==> config.mk <==
export PLATFORM = ihp-sg13g2
export DESIGN_NAME = pe_array_seq
export DESIGN_NICKNAME = d
export VERILOG_FILES = /design/src/rtl/pe_array_seq.sv
export SDC_FILE = /design/constraint.sdc
export NUM_CORES = 1
export LEC_CHECK = 0
export ABC_AREA = 1
export BUFFER_PORTS_ARGS = -buffer_cell sg13g2_buf_2
export CAP_MARGIN = 25
export CORE_UTILIZATION = 52
export DETAILED_ROUTE_END_ITERATION = 8
export PLACE_DENSITY = 0.78
export SYNTH_ARGS = -nofsm -noshare
export SYNTH_HDL_FRONTEND = slang
export SYNTH_SLANG_ARGS = --single-unit
==> constraint.sdc <==
create_clock -name clk_in -period 1.21 [get_ports clk_in]
set_clock_uncertainty 0.15 [all_clocks]
set_input_delay 0 -clock clk_in [delete_from_list [all_inputs] [get_ports clk_in]]
set_output_delay 0 -clock clk_in [all_outputs]
set_load 0.005 [all_outputs]
==> src/rtl/pe_array_seq.sv <==
// pe_array_seq: sequencer feeding the binarized PE array for one output tile.
// Streams O_CH weight words then one activation word per column group, waits
// out the array pipeline, buffers the O_CH serialized partial sums and hands
// them back through a valid/ready result port.
module pe_array_seq #(
  parameter int DATA_W     = 27,
  parameter int PSUM_W     = 14,
  parameter int ROW_LENGTH = 11,
  parameter int O_CH       = 8,
  parameter int K          = 10,
  parameter int DRAIN      = 3
) (
  input  logic              clk_in,
  input  logic              rst_in,
  input  logic              start,
  output logic              busy,
  output logic              done,
  input  logic [DATA_W-1:0] w_data,
  input  logic              w_valid,
  output logic              w_ready,
  input  logic [DATA_W-1:0] a_data,
  input  logic              a_valid,
  output logic              a_ready,
  output logic              pe_rst_n,
  output logic [DATA_W-1:0] pe_data,
  output logic              pe_valid,
  input  logic [PSUM_W-1:0] psum_in,
  output logic [PSUM_W-1:0] res_data,
  output logic              res_valid,
  input  logic              res_ready,
  output logic              res_last
);

  // Counter widths. The drain counter counts 0..DRAIN-1 (DRAIN must be >= 1).
  localparam int GROUPS = ROW_LENGTH * K;
  localparam int SW     = $clog2(O_CH + 1);
  localparam int GW     = $clog2(GROUPS + 1);
  localparam int PW     = (O_CH > 1) ? $clog2(O_CH) : 1;
  localparam int CW     = $clog2(O_CH + 1);
  localparam int DW     = (DRAIN > 1) ? $clog2(DRAIN) : 1;

  localparam logic [SW-1:0] S_ACT      = SW'(O_CH);
  localparam logic [GW-1:0] G_LAST     = GW'(GROUPS - 1);
  localparam logic [PW-1:0] ROW_LAST   = PW'(O_CH - 1);
  localparam logic [DW-1:0] DRAIN_LAST = DW'(DRAIN - 1);

  typedef enum logic [2:0] {
    ST_IDLE,
    ST_CLEAR,
    ST_FEED,
    ST_DRAIN,
    ST_COLLECT,
    ST_FLUSH
  } state_t;

  state_t            state_reg;
  state_t            state_next;
  logic              clr_cnt_reg;
  logic [SW-1:0]     s_reg;
  logic [GW-1:0]     g_reg;
  logic [DW-1:0]     d_reg;
  logic [DATA_W-1:0] pe_data_reg;
  logic              pe_valid_reg;
  logic              pe_rst_n_reg;
  logic              done_reg;
  logic [PSUM_W-1:0] buf_mem [0:O_CH-1];
  logic [PW-1:0]     wr_ptr_reg;
  logic [PW-1:0]     rd_ptr_reg;
  logic [CW-1:0]     count_reg;

  logic w_fire;
  logic a_fire;
  logic feed_fire;
  logic capture;
  logic pop;
  logic last_pop;

  // Source handshakes: strict slot order, weights for s<O_CH, activation at s==O_CH.
  assign w_ready   = (state_reg == ST_FEED) && (s_reg != S_ACT);
  assign a_ready   = (state_reg == ST_FEED) && (s_reg == S_ACT);
  assign w_fire    = w_valid && w_ready;
  assign a_fire    = a_valid && a_ready;
  assign feed_fire = w_fire || a_fire;

  // One psum row is captured every COLLECT cycle; wr_ptr doubles as the row index.
  assign capture   = (state_reg == ST_COLLECT);
  assign res_valid = (count_reg != '0);
  assign res_data  = buf_mem[rd_ptr_reg];
  assign res_last  = res_valid && (rd_ptr_reg == ROW_LAST);
  assign pop       = res_valid && res_ready;
  assign last_pop  = pop && res_last;

  assign busy     = (state_reg != ST_IDLE);
  assign done     = done_reg;
  assign pe_rst_n = pe_rst_n_reg;
  assign pe_data  = pe_data_reg;
  assign pe_valid = pe_valid_reg;

  // Next-state logic for the tile sequence.
  always_comb begin
    state_next = state_reg;
    case (state_reg)
      ST_IDLE:    if (start) state_next = ST_CLEAR;
      ST_CLEAR:   if (clr_cnt_reg) state_next = ST_FEED;
      ST_FEED:    if (a_fire && (g_reg == G_LAST)) state_next = ST_DRAIN;
      ST_DRAIN:   if (d_reg == DRAIN_LAST) state_next = ST_COLLECT;
      ST_COLLECT: if (wr_ptr_reg == ROW_LAST) state_next = ST_FLUSH;
      ST_FLUSH:   if (last_pop) state_next = ST_IDLE;
      default:    state_next = ST_IDLE;
    endcase
  end

  // State register.
  always_ff @(posedge clk_in) begin
    if (!rst_in) begin
      state_reg <= ST_IDLE;
    end else begin
      state_reg <= state_next;
    end
  end

  // CLEAR lasts two cycles: this bit marks the second one.
  always_ff @(posedge clk_in) begin
    if (!rst_in) begin
      clr_cnt_reg <= 1'b0;
    end else begin
      clr_cnt_reg <= (state_reg == ST_CLEAR) ? ~clr_cnt_reg : 1'b0;
    end
  end

  // Slot (s) and column-group (g) counters advance only on accepted words.
  always_ff @(posedge clk_in) begin
    if (!rst_in) begin
      s_reg <= '0;
      g_reg <= '0;
    end else if (state_reg != ST_FEED) begin
      s_reg <= '0;
      g_reg <= '0;
    end else if (a_fire) begin
      s_reg <= '0;
      g_reg <= (g_reg == G_LAST) ? '0 : g_reg + GW'(1);
    end else if (w_fire) begin
      s_reg <= s_reg + SW'(1);
    end
  end

  // Drain counter: the cycle after the last fed word is observed counts as 0,
  // so row 0 is captured DRAIN cycles after the last live pe_valid.
  always_ff @(posedge clk_in) begin
    if (!rst_in) begin
      d_reg <= '0;
    end else if (state_reg == ST_DRAIN) begin
      d_reg <= d_reg + DW'(1);
    end else begin
      d_reg <= '0;
    end
  end

  // PE word register: one-cycle latency from handshake; data holds when idle.
  always_ff @(posedge clk_in) begin
    if (!rst_in) begin
      pe_data_reg  <= '0;
      pe_valid_reg <= 1'b0;
    end else begin
      pe_valid_reg <= feed_fire;
      if (feed_fire) begin
        pe_data_reg <= a_fire ? a_data : w_data;
      end
    end
  end

  // PE array reset follows CLEAR exactly, and is held low through our own reset.
  always_ff @(posedge clk_in) begin
    if (!rst_in) begin
      pe_rst_n_reg <= 1'b0;
    end else begin
      pe_rst_n_reg <= (state_next != ST_CLEAR);
    end
  end

  // Completion pulse in the cycle after the final result handshake.
  always_ff @(posedge clk_in) begin
    if (!rst_in) begin
      done_reg <= 1'b0;
    end else begin
      done_reg <= (state_reg == ST_FLUSH) && last_pop;
    end
  end

  // Result buffer storage; validity is tracked by the occupancy count alone.
  always_ff @(posedge clk_in) begin
    if (capture) begin
      buf_mem[wr_ptr_reg] <= psum_in;
    end
  end

  // Buffer pointers and occupancy; capture and pop in one cycle both apply.
  always_ff @(posedge clk_in) begin
    if (!rst_in) begin
      wr_ptr_reg <= '0;
      rd_ptr_reg <= '0;
      count_reg  <= '0;
    end else begin
      if (capture) begin
        wr_ptr_reg <= (wr_ptr_reg == ROW_LAST) ? '0 : wr_ptr_reg + PW'(1);
      end
      if (pop) begin
        rd_ptr_reg <= (rd_ptr_reg == ROW_LAST) ? '0 : rd_ptr_reg + PW'(1);
      end
      if (capture && !pop) begin
        count_reg <= count_reg + CW'(1);
      end else if (!capture && pop) begin
        count_reg <= count_reg - CW'(1);
      end
    end
  end

endmodule

==> ihp-sg13g2_excerpts/config.mk <==
# From ihp-sg13g2/config.mk (excerpt)
# A value set with ?= is a default, which the design's own settings replace.
export DONT_USE_CELLS += \
sg13g2_lgcp_1 \
sg13g2_sighold \
sg13g2_slgcp_1 \
sg13g2_dfrbp_2
export IO_PLACER_V ?= Metal2
export IO_PLACER_H ?= Metal3
export MIN_ROUTING_LAYER    ?= Metal2
export MAX_ROUTING_LAYER    ?= Metal5
==> ihp-sg13g2_excerpts/tech.lef <==
# From ihp-sg13g2/lef/sg13g2_tech.lef (excerpt)
LAYER Metal2
  TYPE ROUTING ;
  DIRECTION VERTICAL ;
  PITCH 0.48 ;
  WIDTH 0.20 ;
END Metal2
LAYER Metal3
  TYPE ROUTING ;
  DIRECTION HORIZONTAL ;
  PITCH 0.42 ;
  WIDTH 0.20 ;
END Metal3
LAYER Metal4
  TYPE ROUTING ;
  DIRECTION VERTICAL ;
  PITCH 0.48 ;
  WIDTH 0.20 ;
END Metal4
LAYER Metal5
  TYPE ROUTING ;
  DIRECTION HORIZONTAL ;
  PITCH 0.42 ;
  WIDTH 0.20 ;
END Metal5
# From ihp-sg13g2/lef/sg13g2_stdcell.lef (excerpt)
SITE CoreSite
  CLASS CORE ;
  SIZE 0.48 BY 3.78 ;
END CoreSite
==> ihp-sg13g2_excerpts/setRC.tcl <==
# From ihp-sg13g2/setRC.tcl (excerpt)
# Resistance in kohm and capacitance in pF, per um of wire. Final timing uses extracted values instead.
set_layer_rc -layer Metal2 -resistance 2.53519E-03 -capacitance 1.69121E-04
set_layer_rc -layer Metal3 -resistance 1.54329E-03 -capacitance 1.82832E-04
set_layer_rc -layer Metal4 -resistance 6.31424E-04 -capacitance 1.66454E-04
set_layer_rc -layer Metal5 -resistance 6.84051E-04 -capacitance 8.57431E-05
set_wire_rc -signal -resistance 2.07259E-03 -capacitance 1.73072E-04
set_wire_rc -clock -resistance 2.48603E-03 -capacitance 1.44812E-04
==> ihp-sg13g2_excerpts/cells.lib <==
/* An excerpt, not the whole library; the values are those that the flow read. It holds, for a
   selection of cell families, the type with the most total area after synthesis of the first run.
   It also covers part of the worst setup path after layout of the first run. Delay tables are given
   for some arcs of that path. Everything else is left out. */
/* ihp-sg13g2/lib/sg13g2_stdcell_typ_1p20V_25C.lib */
library (sg13g2_stdcell_typ_1p20V_25C) {
  delay_model : table_lookup;
  capacitive_load_unit (1,pf);
  leakage_power_unit : "1pW";
  time_unit : "1ns";
  voltage_unit : "1V";
  input_threshold_pct_fall : 50;
  input_threshold_pct_rise : 50;
  nom_temperature : 25;
  nom_voltage : 1.2;
  output_threshold_pct_fall : 50;
  output_threshold_pct_rise : 50;
  slew_lower_threshold_pct_fall : 20;
  slew_lower_threshold_pct_rise : 20;
  slew_upper_threshold_pct_fall : 80;
  slew_upper_threshold_pct_rise : 80;
  operating_conditions (sg13g2_stdcell_typ_1p20V_25C) {
    process : 1;
    temperature : 25;
    voltage : 1.2;
  }
  lu_table_template (TIMING_DELAY_7x7ds1) {
    variable_1 : input_net_transition;
    variable_2 : total_output_net_capacitance;
  }
  cell (sg13g2_a21oi_1) {
    area : 9.072;
    cell_leakage_power : 114.477;
    pin (Y) {
      direction : "output";
      function : "!((A1*A2)+B1)";
    }
    pin (A1) {
      direction : "input";
      capacitance : 0.00301392;
      rise_capacitance : 0.00298592;
      fall_capacitance : 0.00304192;
    }
    pin (A2) {
      direction : "input";
      capacitance : 0.00304949;
      rise_capacitance : 0.00309582;
      fall_capacitance : 0.00300316;
    }
    pin (B1) {
      direction : "input";
      capacitance : 0.00287829;
      rise_capacitance : 0.0029488;
      fall_capacitance : 0.00280779;
    }
  }
  cell (sg13g2_dfrbpq_1) {
    area : 48.9888;
    cell_leakage_power : 510.516;
    pin (Q) {
      direction : "output";
      function : "IQ";
    }
    pin (CLK) {
      direction : "input";
      capacitance : 0.00276968;
      rise_capacitance : 0.00296935;
      fall_capacitance : 0.00253673;
    }
    pin (D) {
      direction : "input";
      capacitance : 0.00141962;
      rise_capacitance : 0.00140953;
      fall_capacitance : 0.00142972;
    }
    pin (RESET_B) {
      direction : "input";
      capacitance : 0.00508666;
      rise_capacitance : 0.00509659;
      fall_capacitance : 0.00507838;
    }
    ff (IQ,IQN) {
      clear : "RESET_B'";
      clocked_on : "CLK";
      next_state : "D";
    }
  }
  cell (sg13g2_dfrbpq_2) {
    area : 50.8032;
    pin (Q) {
      direction : "output";
      function : "IQ";
      timing () {
        related_pin : "CLK";
        timing_sense : non_unate;
        timing_type : rising_edge;
        cell_rise (TIMING_DELAY_7x7ds1) {
          index_1 ("0.0186, 0.0966, 0.174, 0.3294, 0.6408, 1.263, 2.5074");
          index_2 ("0.001, 0.0468, 0.078, 0.1296, 0.216, 0.36, 0.6");
          values ( \
            "0.167479, 0.239245, 0.282804, 0.354412, 0.474129, 0.673521, 1.006", \
            "0.205028, 0.276785, 0.320311, 0.392013, 0.511729, 0.711206, 1.04357", \
            "0.230715, 0.302456, 0.345941, 0.417511, 0.537241, 0.736556, 1.0695", \
            "0.269105, 0.340814, 0.384362, 0.455974, 0.575667, 0.774967, 1.10725", \
            "0.3243, 0.396061, 0.439583, 0.511148, 0.630938, 0.830225, 1.16242", \
            "0.400433, 0.47233, 0.515871, 0.587529, 0.707205, 0.906748, 1.23883", \
            "0.502744, 0.575123, 0.618683, 0.690349, 0.810033, 1.00941, 1.34157" \
          );
        }
      }
    }
    pin (CLK) {
      direction : "input";
      capacitance : 0.00277906;
      rise_capacitance : 0.00297907;
      fall_capacitance : 0.00254571;
    }
    pin (D) {
      direction : "input";
      capacitance : 0.00142328;
      rise_capacitance : 0.00141333;
      fall_capacitance : 0.00143324;
    }
    pin (RESET_B) {
      direction : "input";
      capacitance : 0.00513072;
      rise_capacitance : 0.00514108;
      fall_capacitance : 0.00512209;
    }
    ff (IQ,IQN) {
      clear : "RESET_B'";
      clocked_on : "CLK";
      next_state : "D";
    }
  }
  cell (sg13g2_nand2_1) {
    area : 7.2576;
    cell_leakage_power : 81.2456;
    pin (Y) {
      direction : "output";
      function : "!(A*B)";
    }
    pin (A) {
      direction : "input";
      capacitance : 0.00288593;
      rise_capacitance : 0.00292764;
      fall_capacitance : 0.00284422;
    }
    pin (B) {
      direction : "input";
      capacitance : 0.00297812;
      rise_capacitance : 0.00309603;
      fall_capacitance : 0.0028602;
    }
  }
  cell (sg13g2_nor2_1) {
    area : 7.2576;
    pin (Y) {
      direction : "output";
      function : "!(A+B)";
      timing () {
        related_pin : "A";
        timing_sense : negative_unate;
        timing_type : combinational;
        cell_fall (TIMING_DELAY_7x7ds1) {
          index_1 ("0.0186, 0.0966, 0.174, 0.3294, 0.6408, 1.263, 2.5074");
          index_2 ("0.001, 0.0234, 0.039, 0.0648, 0.108, 0.18, 0.3");
          values ( \
            "0.025147, 0.0766595, 0.111257, 0.168277, 0.263659, 0.422567, 0.687349", \
            "0.0514367, 0.123247, 0.160424, 0.218452, 0.313842, 0.472716, 0.7375", \
            "0.0665129, 0.158645, 0.202051, 0.265063, 0.362905, 0.521918, 0.786488", \
            "0.0866908, 0.21205, 0.267323, 0.343777, 0.45335, 0.618683, 0.883989", \
            "0.113926, 0.290583, 0.365769, 0.466, 0.602317, 0.793894, 1.07699", \
            "0.148626, 0.400171, 0.507214, 0.64446, 0.829718, 1.07396, 1.41199", \
            "0.191444, 0.541828, 0.697173, 0.897456, 1.15292, 1.49153, 1.93182" \
          );
        }
      }
    }
    pin (A) {
      direction : "input";
      capacitance : 0.00304068;
      rise_capacitance : 0.00301218;
      fall_capacitance : 0.00306918;
    }
    pin (B) {
      direction : "input";
      capacitance : 0.00291906;
      rise_capacitance : 0.00299277;
      fall_capacitance : 0.00284534;
    }
  }
  cell (sg13g2_o21ai_1) {
    area : 9.072;
    cell_leakage_power : 126.64;
    pin (Y) {
      direction : "output";
      function : "!((A1+A2)*B1)";
    }
    pin (A1) {
      direction : "input";
      capacitance : 0.00337155;
      rise_capacitance : 0.00346418;
      fall_capacitance : 0.00327892;
    }
    pin (A2) {
      direction : "input";
      capacitance : 0.0033406;
      rise_capacitance : 0.00352754;
      fall_capacitance : 0.00315366;
    }
    pin (B1) {
      direction : "input";
      capacitance : 0.00320963;
      rise_capacitance : 0.00329962;
      fall_capacitance : 0.00311964;
    }
  }
}
======== Use of the excerpt's cells after synthesis of the first run ========
cells by type
  cell type                      number  area of all instances (um2)
  dfrbpq_1                       172     8426.1
  o21ai_1                        188     1705.5
  nand2_1                        147     1066.9
  a21oi_1                        71      644.1
  nor2_1                         77      558.8
  types not in the excerpt (26)  305     2995.6
  all cells                      960     15397.0

======== Cell delays on the worst setup path of the routed design of the first run ========
Loads are pin plus wire capacitance. Wire resistance can move a delay away from a plain table lookup.
start of the path
  path kind ............................... flip-flop to output port
  clock arrival at the launching flip-flop .. 0.3702 ns
arc by arc
  cell type  timing arc  edges       input wire delay (ns)  input slew (ns)  fanout  load capacitance (pF)  cell delay (ns)  output arrival (ns)
  dfrbpq_2   CLK->Q      rise->rise  0.0000                 0.0271           2       0.0316                 0.2192           0.5894
  buf_4      A->X        rise->rise  0.0005                 0.0750           8       0.0550                 0.1448           0.7348
  buf_4      A->X        rise->rise  0.0010                 0.0703           8       0.0375                 0.1282           0.8640
  nor2_1     A->Y        rise->fall  0.0004                 0.0535           1       0.0115                 0.0652           0.9295
  o21ai_1    A1->Y       fall->rise  0.0002                 0.0504           1       0.0088                 0.1334           1.0631
  mux2_1     A0->X       rise->rise  0.0002                 0.1240           1       0.0116                 0.1540           1.2173
  buf_2      A->X        rise->rise  0.0003                 0.0637           1       0.0098                 0.0913           1.3089
at the end point
  arrival time ............................ 1.3090 ns
  required time ........................... 1.0600 ns
  path slack .............................. -0.2490 ns

==> impl_metrics.json, run 1 <==
{
  "synthXorXnorAreaFrac_pct": 0.471,
  "largest_reg_flops": 112,
  "reg2regPathDepth": 10,
  "final_util_pct": 81.2,
  "criticalPathCategory": "flop to primary output",
  "routed_via_density": 5.92,
  "drc": 0,
  "grt_max_degree": 17,
  "initial_core_util_pct": 52.8,
  "required_ns": 1.06,
  "clkLatencyLatePin_ns": 0.37,
  "rsz0062_at_grt": "true",
  "taps": 0,
  "antenna_found_initial": 0,
  "ys.flop_type": "dfrbpq_1",
  "portBuffers": 122,
  "rr_endpoint": "pe_data[17]$_SDFFE_PN0P_",
  "num_vias": 9017,
  "synth-seq-cells": 172,
  "peakVddDrop_mv": 18.8,
  "synth_top_area_cell": "dfrbpq_1",
  "synthMuxAreaShare_pct": 1.65,
  "diodes": 0,
  "start_kind": "flop",
  "final_antenna_net_count": 0,
  "first_global_vias": 8759,
  "whs_ns": 0.0590,
  "setup_tns_ns": -25.28,
  "core-area_sq_um": 29100,
  "hold_viol": 0,
  "die-area_sq_um": 42900,
  "dp.cells": 1346,
  "synthCells": 960,
  "ff2ff_setup_slack_ns": -0.24,
  "avgSynthCellArea_sq_um": 16.0,
  "die_w_microns": 207,
  "power_density_nw_per_um2": 676,
  "period_share_pct": 121,
  "clock_sinks": 172,
  "slew_viol_final": 0,
  "crit_fanout": 8,
  "p_leak_nw": 618,
  "synth_comb_area_leader": "simple AND/OR/NAND/NOR gates",
  "cts_tree": "done",
  "drtPass1Iterations": 4,
  "synth.most_common_cell": "o21ai_1",
  "r2r-start": "state_reg[1]$_SDFF_PN0_",
  "cts_max_level": 5,
  "cts_buffers": 49,
  "fin_crit_ns": 1.46,
  "setup-violations-final": 171,
  "synthSimpleGateAreaFrac_pct": 18.7,
  "rows": 45,
  "clkSlewWorstSetupHoldPaths_ns": 0.03,
  "ys_top_cells_by_count": "o21ai_1, dfrbpq_1, nand2_1",
  "clockBufferDepth": 3,
  "crit_path_end_kind": "primary output",
  "fin_nets": 1587,
  "hold_class": "input port to flop",
  "critPathArrivalTime_ns": 1.31,
  "drtIter0Drc": 699,
  "synth_top_area_share_pct": 54.7,
  "min_from": "rst_in",
  "setup_slack_ns": -0.249,
  "wl_per_cell_microns": 27.6,
  "drt_wl_total_mm": 42.0,
  "synth-warning-count": 1,
  "final_cells": 1523,
  "synth.cell_area_sq_um": 15400,
  "finalPower_mw": 16.0,
  "grt_use_total_pct": 12.6,
  "slew_headroom_pct": 90.0,
  "die_h_microns": 207,
  "status": "complete, but fails checks",
  "root_buffer": "buf_8",
  "syn2layout_area_growth_pct": 53.7,
  "drive_gt1_share_pct": 29.9,
  "io_pins": 123,
  "grt-ovfl-total": 0,
  "place_congestion": 0.589,
  "hold-path-endpoint": "count_reg[2]$_SDFFE_PN0P_",
  "yosys.cell_types.count": 31,
  "ys_seq_area_share_pct": 54.7,
  "max_cap_viol_count": 0,
  "grt_pass1_wl_mm": 61.7,
  "violations": "max-fanout violations, negative setup slack",
  "hpwlAfterDp_mm": 23.4,
  "fmaxAchievable_mhz": 685,
  "synth_compound_area_share_pct": 16.3,
  "yosys-top-cells-area": "dfrbpq_1, o21ai_1, nand2_1",
  "drv_fanout": 1,
  "holdPathStages": 4,
  "worst_slew_pin_slew_ns": 0.251
}
## layout by cell type, fill, tap and decap left out, types with 33 or more instances in the layout
cell type and count:
buf_8 99, nand2b_1 55, nor2_1 51, a21oi_1 43, nand3_1 33, nand2_2 44
inv_1 76, nand2_1 107, buf_16 35, buf_2 147, dfrbpq_1 160, a21oi_2 38
tiehi 172, o21ai_1 188, dlygate4sd3_1 73, buf_1 70
## how the worst max path moves through the flow
stage / start / to / cells past startpoint
after global placement: state_reg[1]$_SDFF_PN0_ / buf_mem[2][0]$_DFFE_PP_ / 7
after global routing: flop / res_data[6] / 7
after floorplan: state_reg[2]$_SDFF_PN0_ / buf_mem[7][10]$_DFFE_PP_ / 9
final: flop / res_data[6] / 6
after detailed placement: s_reg[2]$_SDFFE_PP0P_ / pe_data[18]$_SDFFE_PN0P_ / 10
after CTS: flop / res_data[6] / 6
## layout make-up
type / instances / area [sq um]
fillers: 943 / 5480
inverters: 80 / 501
tie cells: 172 / 1250
flip-flops and latches: 172 / 8450
clock buffers: 49 / 1500
clock inverters: 12 / 65.3
multi-input cells: 646 / 6200
repair buffers: 392 / 5700
## cell families after synthesis
group                     Yosys count
other                               1
buffers and inverters             141
DFF                               172
muxes                              14
AOI/OAI and AO/OA                 270
xor gates and xnor gates            5
and+or+nand+nor                   357
## power by group
group	internal, mW	switching (mW)
Sequential	7.52	0.108
Clock	3.95	1.93
Combinational	1.19	1.30
Total	12.7	3.34
## per-stage QoR
| step | setup WS (ns) | cell area (sq um) |
|---|---|---|
| 3_5_place_dp | -0.169 | 18800 |
| 5_1_grt | -0.323 | 23700 |
| 6_report | -0.249 | 23700 |
| 4_1_cts | -0.207 | 23100 |
| 3_3_place_gp | -0.105 | 18800 |
| 2_1_floorplan | -0.0882 | 16800 |
## metal layers
layer	track usage (%)	routed length, microns
Metal2	33.9	22500
Metal3	17.2	15900
Metal4	1.24	3620
Metal5	0	11
## timing repair
action,in CTS,in global routing
setup buffers,43,17
endpoints found under the setup margin,165,181
gates resized for setup,181,98
hold endpoints to repair,172,0
pin swaps,22,36
hold buffers,73,0
## worst max-delay path: stages, from the launching register on
cell      delay (ns)
dfrbpq_2        0.22
buf_4           0.14
buf_4           0.13
nor2_1          0.07
o21ai_1         0.13
mux2_1          0.15
buf_2           0.09
Power figures use the tool's default switching activity.
==> run 2: changes to the inputs <==
- REMOVE_ABC_BUFFERS: not set -> 1
- SKIP_LAST_GASP: not set -> 1
==> run 2 against run 1 <==
  * The flow still finishes with violations (max-fanout violations, negative setup slack)
  * Sequential cell count is the same
  * Sequential power barely moved
  * Worst hold slack got worse by 0.0063 ns
  * Largest power group unchanged
==> impl_metrics.json, run 2 (synthesis gave the netlist of run 1 again) <==
{
  "status": "complete, but fails checks",
  "violations": "max-fanout violations, negative setup slack",
  "hold_viol": 0,
  "required_ns": 1.06,
  "fin_nets": 1599,
  "diodes": 0,
  "critPathArrivalTime_ns": 1.34,
  "slew_headroom_pct": 88.9,
  "antenna_found_initial": 0,
  "crit_fanout": 8,
  "grt_pass1_wl_mm": 60.2,
  "wl_metal3_mm": 16.4,
  "drive_gt1_share_pct": 29.8,
  "multi_input_area_sq_um": 6210,
  "slew_viol_final": 0,
  "portBuffers": 122,
  "final_antenna_net_count": 0,
  "regArea_sq_um": 8440,
  "rows": 45,
  "p_leak_nw": 612,
  "place_ws_ns": -0.236,
  "wl_metal2_mm": 22.9,
  "max_cap_viol_count": 0,
  "grt-ovfl-total": 0,
  "drv_fanout": 1,
  "hpwlAfterDp_mm": 22.6,
  "routed_via_density": 5.89,
  "drt_wl_total_mm": 43.3,
  "worst_slew_pin_slew_ns": 0.279,
  "crit_path_end_kind": "primary output",
  "initial_core_util_pct": 52.8,
  "root_buffer": "buf_8",
  "wl_metal4_mm": 3.99,
  "setup-violations-final": 173,
  "wl_per_cell_microns": 28.2,
  "start_kind": "flop",
  "dpl_cell_area_sq_um": 18700,
  "largest_reg_flops": 112,
  "drtIter0Drc": 709,
  "cts_max_level": 5,
  "cts_buffers": 49,
  "hold_class": "input port to flop",
  "power_density_nw_per_um2": 667,
  "die-area_sq_um": 42900,
  "criticalPathCategory": "flop to primary output",
  "clockBufferDepth": 3,
  "final_common_cell": "o21ai_1",
  "drc": 0,
  "whs_ns": 0.0527,
  "rsz0062_at_grt": "true",
  "syn2layout_area_growth_pct": 55.9,
  "drtPass1Iterations": 4,
  "fmaxAchievable_mhz": 671,
  "setup_slack_ns": -0.280,
  "num_vias": 9048,
  "clkLatencyLatePin_ns": 0.37,
  "fin_area_sq_um": 24000,
  "fin_crit_ns": 1.49,
  "die_w_microns": 207,
  "period_share_pct": 123,
  "first_global_vias": 8775,
  "io_pins": 123,
  "final_cell_mix": "o21ai_1, tiehi, dfrbpq_1",
  "cts_tree": "done",
  "die_h_microns": 207,
  "peakVddDrop_mv": 7.84,
  "nFillCells": 896,
  "taps": 0,
  "grt_use_total_pct": 12.2,
  "clkSlewWorstSetupHoldPaths_ns": 0.03,
  "core-area_sq_um": 29100,
  "place_congestion": 0.604,
  "clock_sinks": 172,
  "grt_max_degree": 17,
  "setup_tns_ns": -31.85
}
[run 2: cell type report]
type / count / area share, %
Timing Repair Buffer: 404 / 25.2
Clock buffer: 49 / 6.27
Sequential cell: 172 / 35.2
Inverter: 80 / 2.01
Tie cell: 172 / 5.20
Multi-Input combinational cell: 646 / 25.9
Clock inverter: 12 / 0.272
[run 2: power by group]
group	total [mW]	switching, mW	internal (mW)
Sequential	7.63	0.108	7.52
Combinational	2.45	1.30	1.15
Clock	5.91	1.96	3.95
Total	16.0	3.37	12.6
[run 2: path summary, 6_finish.rpt]
kind,cells after the start,end,slack [ns],from
worst min register to register,1,d_reg[0]$_SDFF_PN0_,0.12,d_reg[0]$_SDFF_PN0_
worst min-delay path,4,count_reg[3]$_SDFFE_PN0P_,0.05,rst_in
worst max-delay path,8,res_data[6],-0.28,flop
worst max register to register,9,buf_mem[2][6]$_DFFE_PP_,-0.28,state_reg[1]$_SDFF_PN0_
[run 2: layer usage]
metal	up-vias	global-route usage, %	share of wire (%)
Metal1	4285	-	-
Metal2	4263	32.3	53
Metal3	492	16.9	38
Metal4	8	1.40	9.2
Metal5	-	0	0.13
[run 2: worst max-delay path, cell delays in order, from the launching register on]
cell	delay, ns
dfrbpq_2	0.20
inv_4	0.05
buf_16	0.08
buf_16	0.08
buf_1	0.09
o21ai_1	0.14
o21ai_1	0.10
mux2_1	0.14
buf_2	0.08
[run 2: repair_timing]
action,4_1_cts,5_1_grt
pin swaps,22,46
endpoints found under the hold margin,172,0
hold buffers,73,0
resized for setup,169,139
setup buffers,32,22
setup endpoints to repair,168,181
[run 2: stage by stage]
stage                     utilization [%]  power (mW)  cells
final                                82.3        16.0   1535
after CTS                            78.7        15.6   1520
after floorplan                         -        8.77   1070
after global routing                 82.3        16.5   1535
after global placement               64.3        9.46   1354
after detailed placement             64.3        9.52   1356
==> run 3: changes to the inputs <==
- CORE_UTILIZATION: 52 -> 55
- PLACE_DENSITY: 0.78 -> 0.79
- RECOVER_POWER: not set -> 100
- clock period: 1.21 -> 1.85 ns (I/O delays scaled with it)
==> run 3 against run 2 <==
  * The flow finishes with violations (max-fanout violations)
  * Clock-buffer cell count unchanged
  * Power decreased by 37%
  * Global-route usage decreased by 1.3 points
  * Register-to-register slack improved by 0.41 ns
  * Critical path depth increased by 2
  * First-iteration DRC count decreased by 31%
  * Combinational power decreased by 49%
  * Setup slack improved by 0.41 ns
  * Routed wire length decreased by 22%
  * Via count decreased by 14%
  * Worst hold slack improved by 0.0051 ns
  * Sequential power decreased by 35%
  * Critical path type is now flop to flop
==> impl_metrics.json, run 3 (synthesis gave the netlist of run 1 again) <==
{
  "status": "complete, but fails checks",
  "violations": "max-fanout violations",
  "hold_class": "input port to flop",
  "period_share_pct": 92.9,
  "max_cap_viol_count": 0,
  "portBuffers": 122,
  "fin_nets": 1481,
  "die_w_microns": 202,
  "grt_pass1_wl_mm": 52.1,
  "wl_metal3_mm": 13.9,
  "cts_max_level": 5,
  "cts_tree": "done",
  "clockBufferDepth": 3,
  "finalPower_mw": 10.0,
  "final_common_cell": "o21ai_1",
  "regArea_sq_um": 8430,
  "clock_sinks": 172,
  "criticalPathCategory": "flop to flop",
  "drc": 0,
  "initial_core_util_pct": 56.7,
  "crit_chain": "inv_1, nor3_2, and2_1, nand2_1, buf_1, buf_1, buf_2, nand2b_1, nand3_1, a21oi_1",
  "final_util_pct": 75.1,
  "num_vias": 7815,
  "routed_via_density": 5.52,
  "place_congestion": 0.589,
  "root_buffer": "buf_8",
  "diodes": 0,
  "crit_fanout": 8,
  "fin_crit_ns": 1.72,
  "wl_per_cell_microns": 23.9,
  "p_leak_nw": 586,
  "fmaxAchievable_mhz": 582,
  "slew_viol_final": 0,
  "drive_gt1_share_pct": 12.5,
  "grt_use_total_pct": 10.9,
  "wl_metal4_mm": 2.36,
  "startpoint": "state_reg[1]$_SDFF_PN0_",
  "slew_headroom_pct": 79.3,
  "final_cell_mix": "o21ai_1, dfrbpq_1, tiehi",
  "nFillCells": 1166,
  "drtPass1Iterations": 5,
  "peakVddDrop_mv": 11.7,
  "grt-ovfl-total": 0,
  "hpwlAfterDp_mm": 21.8,
  "critPathArrivalTime_ns": 1.80,
  "slowest_stage": "dfrbpq_1",
  "clkLatencyLatePin_ns": 0.37,
  "antenna_found_initial": 0,
  "grt_max_degree": 17,
  "first_global_vias": 7865,
  "die_h_microns": 202,
  "drtIter0Drc": 492,
  "largest_reg_flops": 112,
  "core-area_sq_um": 27200,
  "io_pins": 123,
  "worst_slew_pin_slew_ns": 0.518,
  "syn2layout_area_growth_pct": 32.4,
  "die-area_sq_um": 40900,
  "final_antenna_net_count": 0,
  "hold_viol": 0,
  "crit_path_end_kind": "flop",
  "r2r-start": "state_reg[1]$_SDFF_PN0_",
  "taps": 0,
  "setup-violations-final": 0,
  "start_kind": "flop",
  "power_density_nw_per_um2": 492,
  "rows": 43,
  "multi_input_area_sq_um": 5710,
  "required_ns": 1.93,
  "wl_metal2_mm": 17.6,
  "drt_wl_total_mm": 33.9,
  "clkSlewWorstSetupHoldPaths_ns": 0.03,
  "drv_fanout": 1,
  "min_from": "rst_in",
  "cp_slowest_stage_delay_ns": 0.22,
  "cts_buffers": 49,
  "path_common_cell": "buf_1"
}
[run 3: layer usage]
metal | GRT usage [%] | up-vias | share of wire [%]
Metal4 | 1.18 | 8 | 7.0
Metal5 | 0 | - | 0.15
Metal3 | 16.0 | 323 | 41
Metal2 | 27.9 | 3454 | 52
Metal1 | - | 4030 | -
[run 3: power by group]
group	internal [mW]	total [mW]	switching [mW]
sequential	4.91	4.98	0.0726
combinational	0.573	1.25	0.675
clock	2.58	3.79	1.21
total	8.07	10.0	1.95
[run 3: per-stage QoR]
stage                     TNS (ns)  setup slack (ns)  hold WS [ns]  cell area, sq um  instances
final                            0             0.132        0.0578             20400       1417
after global routing      -0.00982          -0.00735        0.0651             20400       1417
after CTS                        0            0.0224        0.0450             20400       1416
after detailed placement         0             0.197        0.0473             17600       1280
after global placement           0             0.293        0.0396             17600       1280
after floorplan              -9.45            -0.314       -0.0629             15800       1070
[run 3: critical path: cells and delay by family (launching register included)]
family | cells | cell delay (ns)
buffers and inverters | 4 | 0.60
AND/OR/NAND/NOR | 5 | 0.51
flip-flops | 1 | 0.22
AO/OA/AOI/OAI | 1 | 0.10
[run 3: cell type report]
type                            count  area share, %
Clock inverter                     12          0.321
Tie cell                          172           6.13
Sequential cell                   172           41.3
Clock buffer                       49           7.38
Inverter                           80           2.25
Multi-Input combinational cell    646           28.0
Timing Repair Buffer              286           14.6
[run 3: timing repair]
action,in CTS,in global routing
endpoints found under the hold margin,166,0
setup endpoints to repair,0,10
setup buffers,0,1
gates resized for setup,0,5
hold buffers,75,0
[run 3: final timing paths]
check / to / slack [ns] / depth (start not counted)
hold reg to reg: d_reg[0]$_SDFF_PN0_ / 0.12 / 1
hold / removal: count_reg[0]$_SDFFE_PN0P_ / 0.06 / 4
setup / recovery: pe_data[25]$_SDFFE_PN0P_ / 0.13 / 10
setup reg to reg: pe_data[25]$_SDFFE_PN0P_ / 0.13 / 10
